Note: the PDK is modified. The flow below ran on IHP SG13G2 with a modified .lib file, in which the cells' delays, pin capacitances and power were randomly rescaled. The results are therefore not those of the original IHP SG13G2. The other PDK files (.lef, .gds, wire RC) are unchanged.

`config.mk`:
```
export PLATFORM = ihp-sg13g2
export DESIGN_NAME = reg_arbiter
export DESIGN_NICKNAME = d
export VERILOG_FILES = /design/src/rtl/reg_arbiter.sv
export SDC_FILE = /design/constraint.sdc
export NUM_CORES = 1
export LEC_CHECK = 0
export ABC_AREA = 1
export ABC_CLOCK_PERIOD_IN_PS = 1200
export BUFFER_PORTS_ARGS = -buffer_cell sg13g2_buf_1
export CORE_MARGIN = 20
export CORE_UTILIZATION = 25
export DETAILED_ROUTE_END_ITERATION = 8
export LIB_FILES = /design/modified/sg13g2_stdcell_typ_1p20V_25C.lib
export PLACE_DENSITY = 0.7
export SLEW_MARGIN = 20
export SYNTH_ARGS = -nofsm -noshare
export SYNTH_HDL_FRONTEND = slang
export SYNTH_SLANG_ARGS = --single-unit
```
`constraint.sdc`:
```
create_clock -name clk_i -period 1.2 [get_ports clk_i]
set_input_delay 0.18 -clock clk_i [delete_from_list [all_inputs] [get_ports clk_i]]
set_output_delay 0.18 -clock clk_i [all_outputs]
set_load 0.005 [all_outputs]
```
`src/rtl/reg_arbiter.sv`:
```
`default_nettype none
// ============================================================================
// Module   : reg_arbiter
// Brief    : Round-robin arbiter sharing one register-interface target among
//            NUM_REQ requesters, one transaction at a time. Optional BUSY
//            timeout abort enabled by the macro REG_ARBITER_TIMEOUT_EN.
// Revision : 1.0 - initial release
// ============================================================================
// Packed layouts, MSB first:
//   request  : {addr, write, wdata, wstrb, valid}  (valid at bit 0)
//   response : {rdata, error, ready}               (ready at bit 0)
module reg_arbiter #(
    parameter int NUM_REQ        = 4,
    parameter int ADDR_WIDTH     = 32,
    parameter int DATA_WIDTH     = 32,
    parameter int TIMEOUT_CYCLES = 255,
    localparam int c_STRB_WIDTH  = DATA_WIDTH / 8,
    localparam int c_REQ_WIDTH   = ADDR_WIDTH + DATA_WIDTH + c_STRB_WIDTH + 2,
    localparam int c_RSP_WIDTH   = DATA_WIDTH + 2,
    localparam int c_IDX_WIDTH   = (NUM_REQ > 1) ? $clog2(NUM_REQ) : 1
) (
    input  logic                           clk_i,
    input  logic                           rst_i,
    input  logic [NUM_REQ*c_REQ_WIDTH-1:0] req_i,
    output logic [NUM_REQ*c_RSP_WIDTH-1:0] rsp_o,
    output logic [c_REQ_WIDTH-1:0]         reg_req_o,
    input  logic [c_RSP_WIDTH-1:0]         reg_rsp_i,
    output logic [c_IDX_WIDTH-1:0]         gnt_idx_o,
    output logic                           busy_o
);

    typedef enum logic [0:0] {
        ST_IDLE = 1'b0,
        ST_BUSY = 1'b1
    } state_t;

    state_t                   r_state;
    state_t                   w_state_nxt;
    logic [c_IDX_WIDTH-1:0]   r_gnt_idx;
    logic [c_IDX_WIDTH-1:0]   w_gnt_nxt;
    logic [c_IDX_WIDTH-1:0]   r_rr_ptr;
    logic [c_IDX_WIDTH-1:0]   w_rr_nxt;
    logic [c_IDX_WIDTH-1:0]   w_winner;
    logic [c_IDX_WIDTH-1:0]   w_cand;
    logic                     w_found;
    logic                     w_busy;
    logic                     w_timeout;
    logic                     w_owner_valid;
    logic [c_REQ_WIDTH-1:0]   w_owner_req;
    logic [c_RSP_WIDTH-1:0]   w_rsp_owner;
    logic [c_REQ_WIDTH-1:0]   w_req [NUM_REQ];
    logic [NUM_REQ-1:0]       w_valid;

    if (NUM_REQ < 1 || TIMEOUT_CYCLES < 2) begin : g_param_check
        $error("reg_arbiter: NUM_REQ must be >= 1 and TIMEOUT_CYCLES >= 2");
    end

    for (genvar k = 0; k < NUM_REQ; k++) begin : g_unpack
        assign w_req[k]   = req_i[k*c_REQ_WIDTH +: c_REQ_WIDTH];
        assign w_valid[k] = w_req[k][0];
    end

    // (base + offset) mod NUM_REQ without a divider; offset is always < NUM_REQ
    function automatic logic [c_IDX_WIDTH-1:0] f_wrap_inc(
        input logic [c_IDX_WIDTH-1:0] base,
        input int                     offset
    );
        int sum;
        sum = int'(base) + offset;
        if (sum >= NUM_REQ) begin
            sum = sum - NUM_REQ;
        end
        return sum[c_IDX_WIDTH-1:0];
    endfunction

    always_comb begin
        w_found  = 1'b0;
        w_winner = r_rr_ptr;
        w_cand   = '0;
        for (int i = 0; i < NUM_REQ; i++) begin
            w_cand = f_wrap_inc(r_rr_ptr, i);
            if (!w_found && w_valid[w_cand]) begin
                w_found  = 1'b1;
                w_winner = w_cand;
            end
        end
    end

    assign w_busy        = (r_state == ST_BUSY);
    assign w_owner_req   = w_req[r_gnt_idx];
    assign w_owner_valid = w_owner_req[0];

`ifdef REG_ARBITER_TIMEOUT_EN
    localparam int c_CNT_WIDTH = $clog2(TIMEOUT_CYCLES);

    logic [c_CNT_WIDTH-1:0] r_cnt;

    // Idle clears the counter, so every BUSY entry starts from zero
    always_ff @(posedge clk_i) begin
        if (rst_i || !w_busy) begin
            r_cnt <= '0;
        end else if (!reg_rsp_i[0]) begin
            r_cnt <= r_cnt + c_CNT_WIDTH'(1);
        end
    end

    assign w_timeout = w_busy && !reg_rsp_i[0]
                       && (r_cnt == c_CNT_WIDTH'(TIMEOUT_CYCLES - 1));
`else
    assign w_timeout = 1'b0;
`endif

    always_comb begin
        w_rsp_owner = reg_rsp_i;
        if (w_timeout) begin
            w_rsp_owner = {{DATA_WIDTH{1'b0}}, 2'b11};
        end
    end

    for (genvar k = 0; k < NUM_REQ; k++) begin : g_rsp
        assign rsp_o[k*c_RSP_WIDTH +: c_RSP_WIDTH] =
            (w_busy && (r_gnt_idx == c_IDX_WIDTH'(k))) ? w_rsp_owner : '0;
    end

    assign reg_req_o = w_busy ? w_owner_req : '0;
    assign gnt_idx_o = r_gnt_idx;
    assign busy_o    = w_busy;

    always_comb begin
        w_state_nxt = r_state;
        w_gnt_nxt   = r_gnt_idx;
        w_rr_nxt    = r_rr_ptr;
        case (r_state)
            ST_IDLE: begin
                if (w_found) begin
                    w_state_nxt = ST_BUSY;
                    w_gnt_nxt   = w_winner;
                end
            end
            ST_BUSY: begin
                // A withdrawn request releases the port without moving the pointer
                if (!w_owner_valid) begin
                    w_state_nxt = ST_IDLE;
                end else if (reg_rsp_i[0] || w_timeout) begin
                    w_state_nxt = ST_IDLE;
                    w_rr_nxt    = f_wrap_inc(r_gnt_idx, 1);
                end
            end
            default: w_state_nxt = ST_IDLE;
        endcase
    end

    always_ff @(posedge clk_i) begin
        if (rst_i) begin
            r_state   <= ST_IDLE;
            r_gnt_idx <= '0;
            r_rr_ptr  <= '0;
        end else begin
            r_state   <= w_state_nxt;
            r_gnt_idx <= w_gnt_nxt;
            r_rr_ptr  <= w_rr_nxt;
        end
    end

    a_owner_holds_valid: assert property (
        @(posedge clk_i) disable iff (rst_i) w_busy |-> w_owner_valid
    );

endmodule
`default_nettype wire

```
`ihp-sg13g2_excerpts/config.mk`:
```
# Excerpt of ihp-sg13g2/config.mk
# The design's config.mk overrides what is set with ?=.
export DONT_USE_CELLS += \
sg13g2_lgcp_1 \
sg13g2_sighold \
sg13g2_slgcp_1 \
sg13g2_dfrbp_2
export MIN_ROUTING_LAYER    ?= Metal2
export MAX_ROUTING_LAYER    ?= Metal5
```
`ihp-sg13g2_excerpts/tech.lef`:
```
# Excerpt of ihp-sg13g2/lef/sg13g2_tech.lef
LAYER Metal1
  TYPE ROUTING ;
  DIRECTION HORIZONTAL ;
  PITCH 0.42 ;
  WIDTH 0.16 ;
END Metal1
LAYER Metal2
  TYPE ROUTING ;
  DIRECTION VERTICAL ;
  PITCH 0.48 ;
  WIDTH 0.20 ;
END Metal2
LAYER Metal3
  TYPE ROUTING ;
  DIRECTION HORIZONTAL ;
  PITCH 0.42 ;
  WIDTH 0.20 ;
END Metal3
LAYER Metal4
  TYPE ROUTING ;
  DIRECTION VERTICAL ;
  PITCH 0.48 ;
  WIDTH 0.20 ;
END Metal4
LAYER Metal5
  TYPE ROUTING ;
  DIRECTION HORIZONTAL ;
  PITCH 0.42 ;
  WIDTH 0.20 ;
END Metal5
# Excerpt of ihp-sg13g2/lef/sg13g2_stdcell.lef
SITE CoreSite
  CLASS CORE ;
  SIZE 0.48 BY 3.78 ;
END CoreSite
```
`ihp-sg13g2_excerpts/setRC.tcl`:
```
# Excerpt of ihp-sg13g2/setRC.tcl
# Resistance in kohm and capacitance in pF, per um of wire. Final timing uses extracted values instead.
set_layer_rc -layer Metal2 -resistance 2.53519E-03 -capacitance 1.69121E-04
set_layer_rc -layer Metal3 -resistance 1.54329E-03 -capacitance 1.82832E-04
set_layer_rc -layer Metal4 -resistance 6.31424E-04 -capacitance 1.66454E-04
set_layer_rc -layer Metal5 -resistance 6.84051E-04 -capacitance 8.57431E-05
set_wire_rc -signal -resistance 2.07259E-03 -capacitance 1.73072E-04
set_wire_rc -clock -resistance 2.48603E-03 -capacitance 1.44812E-04
```
`ihp-sg13g2_excerpts/modified/cells.lib`:
```
/* modified .lib: these are not the original PDK's values */
/* An excerpt, not the whole library; the values are the modified ones that the flow read. It holds,
   for a selection of cell families, the type with the most instances after synthesis of run 1. It
   also covers part of the worst setup path after layout of run 1. Delay tables are given for some
   arcs of that path, cut to the rows and columns near its slews and loads. Of an arc's conditions,
   only those that set its delay on the path are kept. Further tables are examples, with their first
   few index points only. Everything else is left out. */
/* /design/modified/sg13g2_stdcell_typ_1p20V_25C.lib (modified) */
library (sg13g2_stdcell_typ_1p20V_25C) {
  delay_model : table_lookup;
  capacitive_load_unit (1,pf);
  leakage_power_unit : "1pW";
  time_unit : "1ns";
  voltage_unit : "1V";
  input_threshold_pct_fall : 50;
  input_threshold_pct_rise : 50;
  nom_voltage : 1.2;
  output_threshold_pct_fall : 50;
  output_threshold_pct_rise : 50;
  slew_lower_threshold_pct_fall : 20;
  slew_lower_threshold_pct_rise : 20;
  slew_upper_threshold_pct_fall : 80;
  slew_upper_threshold_pct_rise : 80;
  power_lut_template (POWER_7x7ds1) {
    variable_1 : input_transition_time;
    variable_2 : total_output_net_capacitance;
  }
  lu_table_template (TIMING_DELAY_7x7ds1) {
    variable_1 : input_net_transition;
    variable_2 : total_output_net_capacitance;
  }
  cell (sg13g2_a22oi_1) {
    area : 10.8486;
    cell_leakage_power : 204.132;
    pin (Y) {
      direction : "output";
      function : "!((A1*A2)+(B1*B2))";
      max_capacitance : 0.3;
      timing () {
        related_pin : "A1";
        timing_sense : negative_unate;
        timing_type : combinational;
        when : "(A2 * B1)";
        cell_fall (TIMING_DELAY_7x7ds1) {
          index_1 ("0.0186, 0.0966");
          index_2 ("0.001, 0.0234");
          values ( \
            "0.0742963, 0.233249", \
            "0.127064, 0.303454" \
          );
        }
      }
      internal_power () {
        related_pin : "B2";
        rise_power (POWER_7x7ds1) {
          index_1 ("0.0186, 0.0966, 0.174");
          index_2 ("0.001, 0.0234");
          values ( \
            "0.00284514, 0.0031138", \
            "0.00255399, 0.00286519", \
            "0.00261161, 0.00284385" \
          );
        }
      }
    }
    pin (A1) {
      direction : "input";
      capacitance : 0.00304154;
    }
    pin (A2) {
      direction : "input";
      capacitance : 0.00303378;
    }
    pin (B1) {
      direction : "input";
      capacitance : 0.00297711;
    }
    pin (B2) {
      direction : "input";
      capacitance : 0.00295508;
    }
  }
  cell (sg13g2_buf_1) {
    area : 7.2576;
    cell_leakage_power : 227.253;
    pin (X) {
      direction : "output";
      function : "A";
      max_capacitance : 0.3;
      timing () {
        related_pin : "A";
        timing_sense : positive_unate;
        timing_type : combinational;
        cell_fall (TIMING_DELAY_7x7ds1) {
          index_1 ("0.0186, 0.0966");
          index_2 ("0.001, 0.0234");
          values ( \
            "0.0511174, 0.104654", \
            "0.0829169, 0.137872" \
          );
        }
      }
      internal_power () {
        related_pin : "A";
        rise_power (POWER_7x7ds1) {
          index_1 ("0.0186, 0.0966");
          index_2 ("0.001, 0.0234");
          values ( \
            "0.005943, 0.0063694", \
            "0.00566077, 0.00601027" \
          );
        }
      }
    }
    pin (A) {
      direction : "input";
      capacitance : 0.00221812;
    }
  }
  cell (sg13g2_dfrbpq_1) {
    area : 48.9888;
    cell_leakage_power : 1296.71;
    pin (Q) {
      direction : "output";
      function : "IQ";
      max_capacitance : 0.3;
    }
    pin (CLK) {
      direction : "input";
      capacitance : 0.00274198;
    }
    pin (D) {
      direction : "input";
      capacitance : 0.00140542;
    }
    pin (RESET_B) {
      direction : "input";
      capacitance : 0.00503579;
    }
    ff (IQ,IQN) {
      clear : "RESET_B'";
      clocked_on : "CLK";
      next_state : "D";
    }
  }
  cell (sg13g2_dfrbpq_2) {
    area : 50.8032;
    pin (Q) {
      direction : "output";
      function : "IQ";
      max_capacitance : 0.6;
      timing () {
        related_pin : "CLK";
        timing_sense : non_unate;
        timing_type : rising_edge;
        cell_fall (TIMING_DELAY_7x7ds1) {
          index_1 ("0.0186, 0.0966");
          index_2 ("0.001, 0.0468");
          values ( \
            "0.216835, 0.29792", \
            "0.265685, 0.346676" \
          );
        }
      }
    }
    pin (CLK) {
      direction : "input";
      capacitance : 0.00275127;
    }
    pin (D) {
      direction : "input";
      capacitance : 0.00140905;
    }
    pin (RESET_B) {
      direction : "input";
      capacitance : 0.00507941;
    }
    ff (IQ,IQN) {
      clear : "RESET_B'";
      clocked_on : "CLK";
      next_state : "D";
    }
  }
  cell (sg13g2_inv_1) {
    area : 5.4432;
    cell_leakage_power : 146.167;
    pin (Y) {
      direction : "output";
      function : "!(A)";
      max_capacitance : 0.3;
      timing () {
        related_pin : "A";
        timing_sense : negative_unate;
        timing_type : combinational;
        cell_rise (TIMING_DELAY_7x7ds1) {
          index_1 ("0.0186, 0.0966, 0.174");
          index_2 ("0.001, 0.0234, 0.039");
          values ( \
            "0.0230325, 0.0950845, 0.143513", \
            "0.0446134, 0.142664, 0.193023", \
            "0.0553944, 0.180354, 0.236585" \
          );
        }
      }
    }
    pin (A) {
      direction : "input";
      capacitance : 0.00275275;
    }
  }
  cell (sg13g2_nand2_1) {
    area : 7.2576;
    cell_leakage_power : 107.244;
    pin (Y) {
      direction : "output";
      function : "!(A*B)";
      max_capacitance : 0.3;
      timing () {
        related_pin : "A";
        timing_sense : negative_unate;
        timing_type : combinational;
        cell_rise (TIMING_DELAY_7x7ds1) {
          index_1 ("0.0186, 0.0966, 0.174");
          index_2 ("0.001, 0.0234");
          values ( \
            "0.0311237, 0.118999", \
            "0.0598767, 0.177433", \
            "0.0742256, 0.223732" \
          );
        }
      }
    }
    pin (A) {
      direction : "input";
      capacitance : 0.00227988;
    }
    pin (B) {
      direction : "input";
      capacitance : 0.00235271;
    }
  }
  cell (sg13g2_nor2_1) {
    area : 7.2576;
    cell_leakage_power : 147.604;
    pin (Y) {
      direction : "output";
      function : "!(A+B)";
      max_capacitance : 0.3;
      internal_power () {
        related_pin : "B";
        rise_power (POWER_7x7ds1) {
          index_1 ("0.0186, 0.0966");
          index_2 ("0.001, 0.0234");
          values ( \
            "0.00319907, 0.00379743", \
            "0.00307961, 0.00343467" \
          );
        }
      }
    }
    pin (A) {
      direction : "input";
      capacitance : 0.00215888;
    }
    pin (B) {
      direction : "input";
      capacitance : 0.00207253;
    }
  }
  cell (sg13g2_nor2_2) {
    area : 10.8864;
    pin (Y) {
      direction : "output";
      function : "!(A+B)";
      max_capacitance : 0.3;
      timing () {
        related_pin : "B";
        timing_sense : negative_unate;
        timing_type : combinational;
        cell_rise (TIMING_DELAY_7x7ds1) {
          index_1 ("0.0186, 0.0966");
          index_2 ("0.001, 0.0234");
          values ( \
            "0.0406898, 0.130106", \
            "0.0675762, 0.174547" \
          );
        }
      }
    }
    pin (A) {
      direction : "input";
      capacitance : 0.00412036;
    }
    pin (B) {
      direction : "input";
      capacitance : 0.00397907;
    }
  }
  cell (sg13g2_o21ai_1) {
    area : 9.072;
    cell_leakage_power : 172.23;
    pin (Y) {
      direction : "output";
      function : "!((A1+A2)*B1)";
      max_capacitance : 0.3;
      timing () {
        related_pin : "A1";
        timing_sense : negative_unate;
        timing_type : combinational;
        cell_rise (TIMING_DELAY_7x7ds1) {
          index_1 ("0.0186, 0.0966");
          index_2 ("0.001, 0.0234, 0.039");
          values ( \
            "0.062831, 0.210209, 0.311125", \
            "0.0896274, 0.24067, 0.341852" \
          );
        }
      }
    }
    pin (A1) {
      direction : "input";
      capacitance : 0.00313554;
    }
    pin (A2) {
      direction : "input";
      capacitance : 0.00310676;
    }
    pin (B1) {
      direction : "input";
      capacitance : 0.00298496;
    }
  }
  cell (sg13g2_tiehi) {
    area : 7.2576;
    cell_leakage_power : 136.455;
    pin (L_HI) {
      direction : "output";
      function : "1";
    }
  }
  cell (sg13g2_xnor2_1) {
    area : 14.5152;
    cell_leakage_power : 442.121;
    pin (Y) {
      direction : "output";
      function : "!(A^B)";
      max_capacitance : 0.3;
      timing () {
        related_pin : "A";
        timing_sense : non_unate;
        timing_type : combinational;
        cell_rise (TIMING_DELAY_7x7ds1) {
          index_1 ("0.0186, 0.0966");
          index_2 ("0.001, 0.0234, 0.039");
          values ( \
            "0.0788743, 0.270302, 0.400703", \
            "0.11881, 0.316945, 0.447875" \
          );
        }
      }
    }
    pin (A) {
      direction : "input";
      capacitance : 0.00460987;
    }
    pin (B) {
      direction : "input";
      capacitance : 0.00417241;
    }
  }
}
```
# results with the modified .lib
Cells and area after synthesis of run 1, for the excerpt's cell types
instances and area
  library cell                  number  area (µm²)
  nor2_1                        150     1088.6
  a22oi_1                       138     1497.1
  buf_1                         55      399.2
  inv_1                         50      272.2
  o21ai_1                       22      199.6
  nand2_1                       14      101.6
  nor2_2                        7       76.2
  dfrbpq_1                      5       244.9
  xnor2_1                       1       14.5
  tiehi                         1       7.3
  types not in the excerpt (8)  88      834.6
  all cells                     531     4735.8

Slew, load and delay along the final worst setup path of run 1
With extracted wires. A load is pins plus wire; the timer also models wire resistance, so a delay can differ from the table's value at that load.

launch
  path kind = register to output
  launch clock arrival = 0.1546 ns

arcs
  library cell  pins    transitions  wire delay to the input (ns)  input transition (ns)  fanout  load (pF)  arc delay (ns)  output arrival (ns)
  dfrbpq_2      CLK->Q  rise->fall   0.0000                        0.0319                 4       0.0184     0.2559          0.4105
  buf_1         A->X    fall->fall   0.0001                        0.0531                 1       0.0044     0.0734          0.4840
  nor2_2        B->Y    fall->rise   0.0000                        0.0238                 1       0.0094     0.0763          0.5603
  buf_8         A->X    rise->rise   0.0001                        0.0721                 6       0.0867     0.1112          0.6716
  buf_16        A->X    rise->rise   0.0013                        0.0546                 5       0.0569     0.0817          0.7546
  buf_8         A->X    rise->rise   0.0008                        0.0280                 7       0.0386     0.0727          0.8281
  a22oi_1       A1->Y   rise->fall   0.0003                        0.0308                 1       0.0097     0.1455          0.9739
  a21oi_1       A2->Y   fall->rise   0.0001                        0.1337                 1       0.0094     0.2412          1.2152
  buf_1         A->X    rise->rise   0.0002                        0.1815                 1       0.0185     0.1527          1.3680

at the end point
  arrival = 1.3686 ns
  required time = 1.0200 ns
  setup slack = -0.3486 ns

# results with the modified .lib
==> metrics, run 1 <==
CTS Buf Count 3; Setup WS post-layout -349 ps; min-delay worst type in2reg; period utilization 129%; H-tree Lvls 1; RSZ-0062 raised after global routing yes; setup TNS -41480 ps; Hold Vio Cnt, Final 0; Synth Register Bits 5; Worst-Skew Late Latency 160 ps; initial antenna violation count 0; GRT Residual Overflow 0; Rel. slew slack 90.5%; DP HPWL 31200 µm; largest net degree at the start of global routing 9; CP required 1020 ps; Syn Inst Count 531; post-layout min period 1550 ps; worst-path cell chain buf_1, nor2_2, buf_8, buf_16, buf_8, a22oi_1, a21oi_1, buf_1; Synth-to-Final Area Change 172%; Synth cell types 18; clock slew at reported path FFs 30 ps; hold_buf cts 0; DIE HEIGHT 178 µm; final wirelength 43100 µm; CP Buf/Inv Count 5; vias per cell 6.09; CP max stage delay 260 ps; share of layout cells above drive strength 1 40.0%; Clock Sink Count 5; Starting Density 26.1%; critical path class reg2out; total number of yosys warnings 1; CTS tree built; Crit Path Max Fanout 7; # fillers 838; # IOs 525; DRT antenna net count 0; GP Congestion 0.650; vias in the first global route 6420; CP Capture Type output pin; hold_ws 225 ps; Clock Path Buffers 2; worst endpoint data arrival time 1370 ps; fin util 70.9%; most frequent cells in the layout 417 x buf_1, 190 x buf_2, 149 x nor2_2; Nets 1502; Rows 35; slowest stage cell, crit path dfrbpq_2; area of the die 0.0316 mm²; Yosys Chip Area 0.00474 mm²; tap cells 0; max-fanout violation count 0; fin. max-slew vios 0; Startpoint Class flop; Die Width 178 µm; Seq/Total Area, Yosys 5.17%; Design Power 4.87 mW; syn avg cell area 8.93 µm²; drt drc 0; Power Density 378 mW/mm²; Peak VDD IR 0.00949 V; # diodes 0; first-pass GRT wire length 53600 µm; final cell count without fillers 1185; Vias 7214; GRT Util Overall 15.5%; status finished with violations; commonest non-fill, non-tap cell in the layout buf_1; dpl cells 1139; I/O Buffers 524; DR WL/cell 36.4 µm; CORE AREA 0.0182 mm²; root buf cell buf_4; Pleak 1060 nW; worst slew pin tran 239 ps; first-pass iteration count of the detailed router 5; cell type group with the largest total delay on the critical path buffers and inverters; Finish-stage setup viols 211; Max Freq 646 MHz; Post-Syn Area 0.00474 mm²; failing checks negative setup slack; # Max-Cap Violations 0; clk_skew 0.829 ps; initial drt markers 773
## path summary, 6_finish.rpt
kind                start            end  slack, ps  depth (start not counted)
min reg2reg   r_rr_ptr[1]    r_rr_ptr[1]        550                          3
min                 rst_i         busy_o        220                          2
max          gnt_idx_o[1]  reg_req_o[15]       -350                          8
max reg2reg  gnt_idx_o[0]    r_rr_ptr[0]       -270                         12
## area by class of cell
type	instances	area (µm²)	share of cell area, %
timing repair buffer	704	7890	61.3
multi-input combinational	416	4360	33.8
inverter	51	292	2.27
sequential	5	254	1.97
clock buffer	3	43.5	0.338
tie	5	36.3	0.282
clock inverter	1	5.44	0.0423
## synthesized netlist by cell type (all sizes together)
cell | n | area (µm²)
nand3 | 2 | 18.1
buf | 58 | 455
a22oi | 138 | 1500
dfrbpq | 5 | 245
nor3 | 1 | 9.07
nor2b | 4 | 36.3
nand2 | 19 | 156
a21oi | 72 | 653
tiehi | 1 | 7.26
o21ai | 22 | 200
nor2 | 157 | 1160
xnor2 | 1 | 14.5
inv | 51 | 279
## timing repair
| item | CTS | global route |
|---|---|---|
| pin swaps | 88 | 72 |
| setup buffers | 24 | 23 |
| endpoints found under the setup margin | 211 | 211 |
| endpoints found under the hold margin | 0 | 0 |
| resized for setup | 385 | 161 |
## metal layers
| metal | up-vias | global-route usage [%] | part of all wire, % | routed length, µm |
|---|---|---|---|---|
| Metal5 | - | 0.282 | 0.70 | 303 |
| Metal4 | 37 | 1.59 | 11 | 4870 |
| Metal3 | 643 | 23.5 | 43 | 18600 |
| Metal2 | 3343 | 38.4 | 45 | 19300 |
| Metal1 | 3191 | - | - | - |
## flip-flops by register name (all words and copies together), names as in the netlist
signal,cells
gnt_idx_o,2
r_rr_ptr,2
busy_o,1
## worst register-to-register path, stage delays in order, from the launching register on
cell      delay [ps]
dfrbpq_2         260
inv_2             40
nor2_2           100
buf_2            100
buf_8             80
buf_2             80
inv_4             20
o21ai_1           80
o21ai_1           70
nor2_1            80
buf_2            110
o21ai_1           70
a21oi_2          160
## metrics by stage
stage               cell area [µm²]  worst slack [ps]
finish                        12900              -349
global route                  12900              -433
CTS                           11800              -247
detailed placement             9500              -374
global placement               9490              -252
floorplan                      4800             -52.8
## power by group
group	internal, mW	total (mW)	switching, mW
Clock	0.0983	0.154	0.0551
Combinational	2.56	4.37	1.81
Sequential	0.319	0.341	0.0223
Total	2.98	4.87	1.89
## cell families (layout without fill, tap and decap cells)
logic type | after synthesis | in the layout | synth area share (%)
xor+xnor | 1 | 1 | 0.306
other cells | 1 | 5 | 0.153
compound gates | 232 | 232 | 49.6
flops | 5 | 5 | 5.17
simple gates | 183 | 183 | 29.2
buf+inv | 109 | 759 | 15.5
(Power assumes the default switching activity.)
==> inputs of run 2 (changes only) <==
Settings changed: CORE_ASPECT_RATIO set to 1.5.
# results with the modified .lib
==> metrics, run 2 (synthesized netlist as in run 1, its figures left out) <==
root buf cell buf_8; Crit Path Max Fanout 6 (-1); failing checks negative setup slack; period utilization 122% (-6.7 points); Max Freq 681 MHz (+5.5%); GP Congestion 0.708 (+8.9%); Finish-stage setup viols 211 (unchanged); CP most frequent cell buf_1; setup TNS -34370 ps (+7110 ps); Power Density 369 mW/mm² (-2.3%); vias per cell 6.06 (-0.52%); CORE AREA 0.0182 mm² (about the same); HP Start rst_i; CP required 1020 ps (about the same); Startpoint Class flop; Worst-Skew Late Latency 120 ps (-40 ps); final wirelength 40600 µm (-5.8%); tap cells 0 (unchanged); first-pass iteration count of the detailed router 5 (unchanged); critical path class reg2out; CP max stage delay 250 ps (about the same); GRT Residual Overflow 0 (unchanged); Nets 1475 (-1.8%); H-tree Lvls 1 (unchanged); hold_buf cts 0 (unchanged); CTS Buf Count 3 (unchanged); max-fanout violation count 0 (unchanged); DP HPWL 31400 µm (+0.88%); GRT Util Overall 14.7% (-0.74 points); Register Area 250 µm² (-1.4%); drt drc 0 (unchanged); # Max-Cap Violations 0 (unchanged); initial drt markers 607 (-21%); multi-input logic area 0.00436 mm² (about the same); initial antenna violation count 0 (unchanged); RSZ-0062 raised after global routing yes; I/O Buffers 524 (unchanged); # IOs 525 (unchanged); r2r startpoint r_rr_ptr[0]; # diodes 0 (unchanged); worst-path cell chain buf_1, nor2_2, buf_8, buf_2, buf_1, a22oi_1, a21oi_1, buf_1; Starting Density 26.1% (about the same); DR WL/cell 35.1 µm (-3.6%); Clock Sink Count 5 (unchanged); vias in the first global route 6053 (-5.7%); final cell count without fillers 1158 (-2.3%); Design Power 4.64 mW (-4.7%); commonest non-fill, non-tap cell in the layout buf_1; CP Capture Type output pin; Die Width 152 µm (-14%); # fillers 880 (+5.0%); worst endpoint data arrival time 1290 ps (-80 ps); clk_skew 0.549 ps (-0.280 ps); status finished with violations; Setup WS post-layout -268 ps (+80.2 ps); CTS tree built; largest net degree at the start of global routing 9 (unchanged); Rows 43 (+23%); crit path from gnt_idx_o[1]; fin. max-slew vios 0 (unchanged); slowest stage cell, crit path dfrbpq_2; fin util 69.1% (-1.9 points); worst slew pin tran 225 ps (-14.1 ps); first-pass GRT wire length 50700 µm (-5.4%); Clock Path Buffers 2 (unchanged); area of the die 0.0318 mm² (+0.72%); Vias 7013 (-2.8%); CP Buf/Inv Count 5 (unchanged); share of layout cells above drive strength 1 40.3% (+0.33 points); Synth-to-Final Area Change 165%; DIE HEIGHT 209 µm (+17%); dpl cells 1131 (-0.70%); min-delay worst type in2reg; Rel. slew slack 91.0% (+0.56 points); cell type group with the largest total delay on the critical path buffers and inverters; clock slew at reported path FFs 20 ps (about the same); Peak VDD IR 0.00618 V (-35%); post-layout min period 1470 ps (-80.2 ps); most frequent cells in the layout 396 x buf_1, 189 x buf_2, 148 x nor2_2; DRT antenna net count 0 (unchanged); Pleak 1080 nW (+2.5%); Hold Vio Cnt, Final 0 (unchanged)
run 2: final cells by class:
type                       count  share of cell area, %
inverter                      51                   2.31
sequential                     5                   1.99
tie                            5                  0.289
multi-input combinational    416                   34.7
clock buffer                   3                  0.564
timing repair buffer         677                   60.0
clock inverter                 1                 0.0433
run 2: repair_timing:
item	CTS	global route
endpoints found under the setup margin	211	211
cloned	0	0
resized for setup	242	259
setup buffers	17	11
pin swaps	67	61
run 2: final timing paths:
| kind | endpoint | depth (start not counted) | slack (ps) |
|---|---|---|---|
| setup / recovery | reg_req_o[46] | 8 | -270 |
| hold / removal | busy_o | 2 | 260 |
| setup reg to reg | gnt_idx_o[1] | 11 | -230 |
| hold reg to reg | gnt_idx_o[0] | 3 | 610 |
run 2: per-layer routing:
metal,GRT usage (%),share of wire [%],routed length [µm]
Metal5,0,0.17,67
Metal3,22.3,43,17400
Metal2,37.2,46,18600
Metal4,1.60,11,4540
run 2: through the flow:
stage | setup slack, ps | hold WS, ps | cell area (µm²)
2_1_floorplan | -52.8 | 257 | 4800
3_3_place_gp | -175 | 388 | 9610
3_5_place_dp | -227 | 388 | 9620
4_1_cts | -201 | 257 | 11000
5_1_grt | -345 | 278 | 12600
6_report | -268 | 256 | 12600
run 2: where the power goes:
| group | total [mW] | switching [mW] | internal [mW] |
|---|---|---|---|
| clock | 0.255 | 0.0610 | 0.194 |
| combinational | 4.04 | 1.71 | 2.33 |
| sequential | 0.340 | 0.0227 | 0.317 |
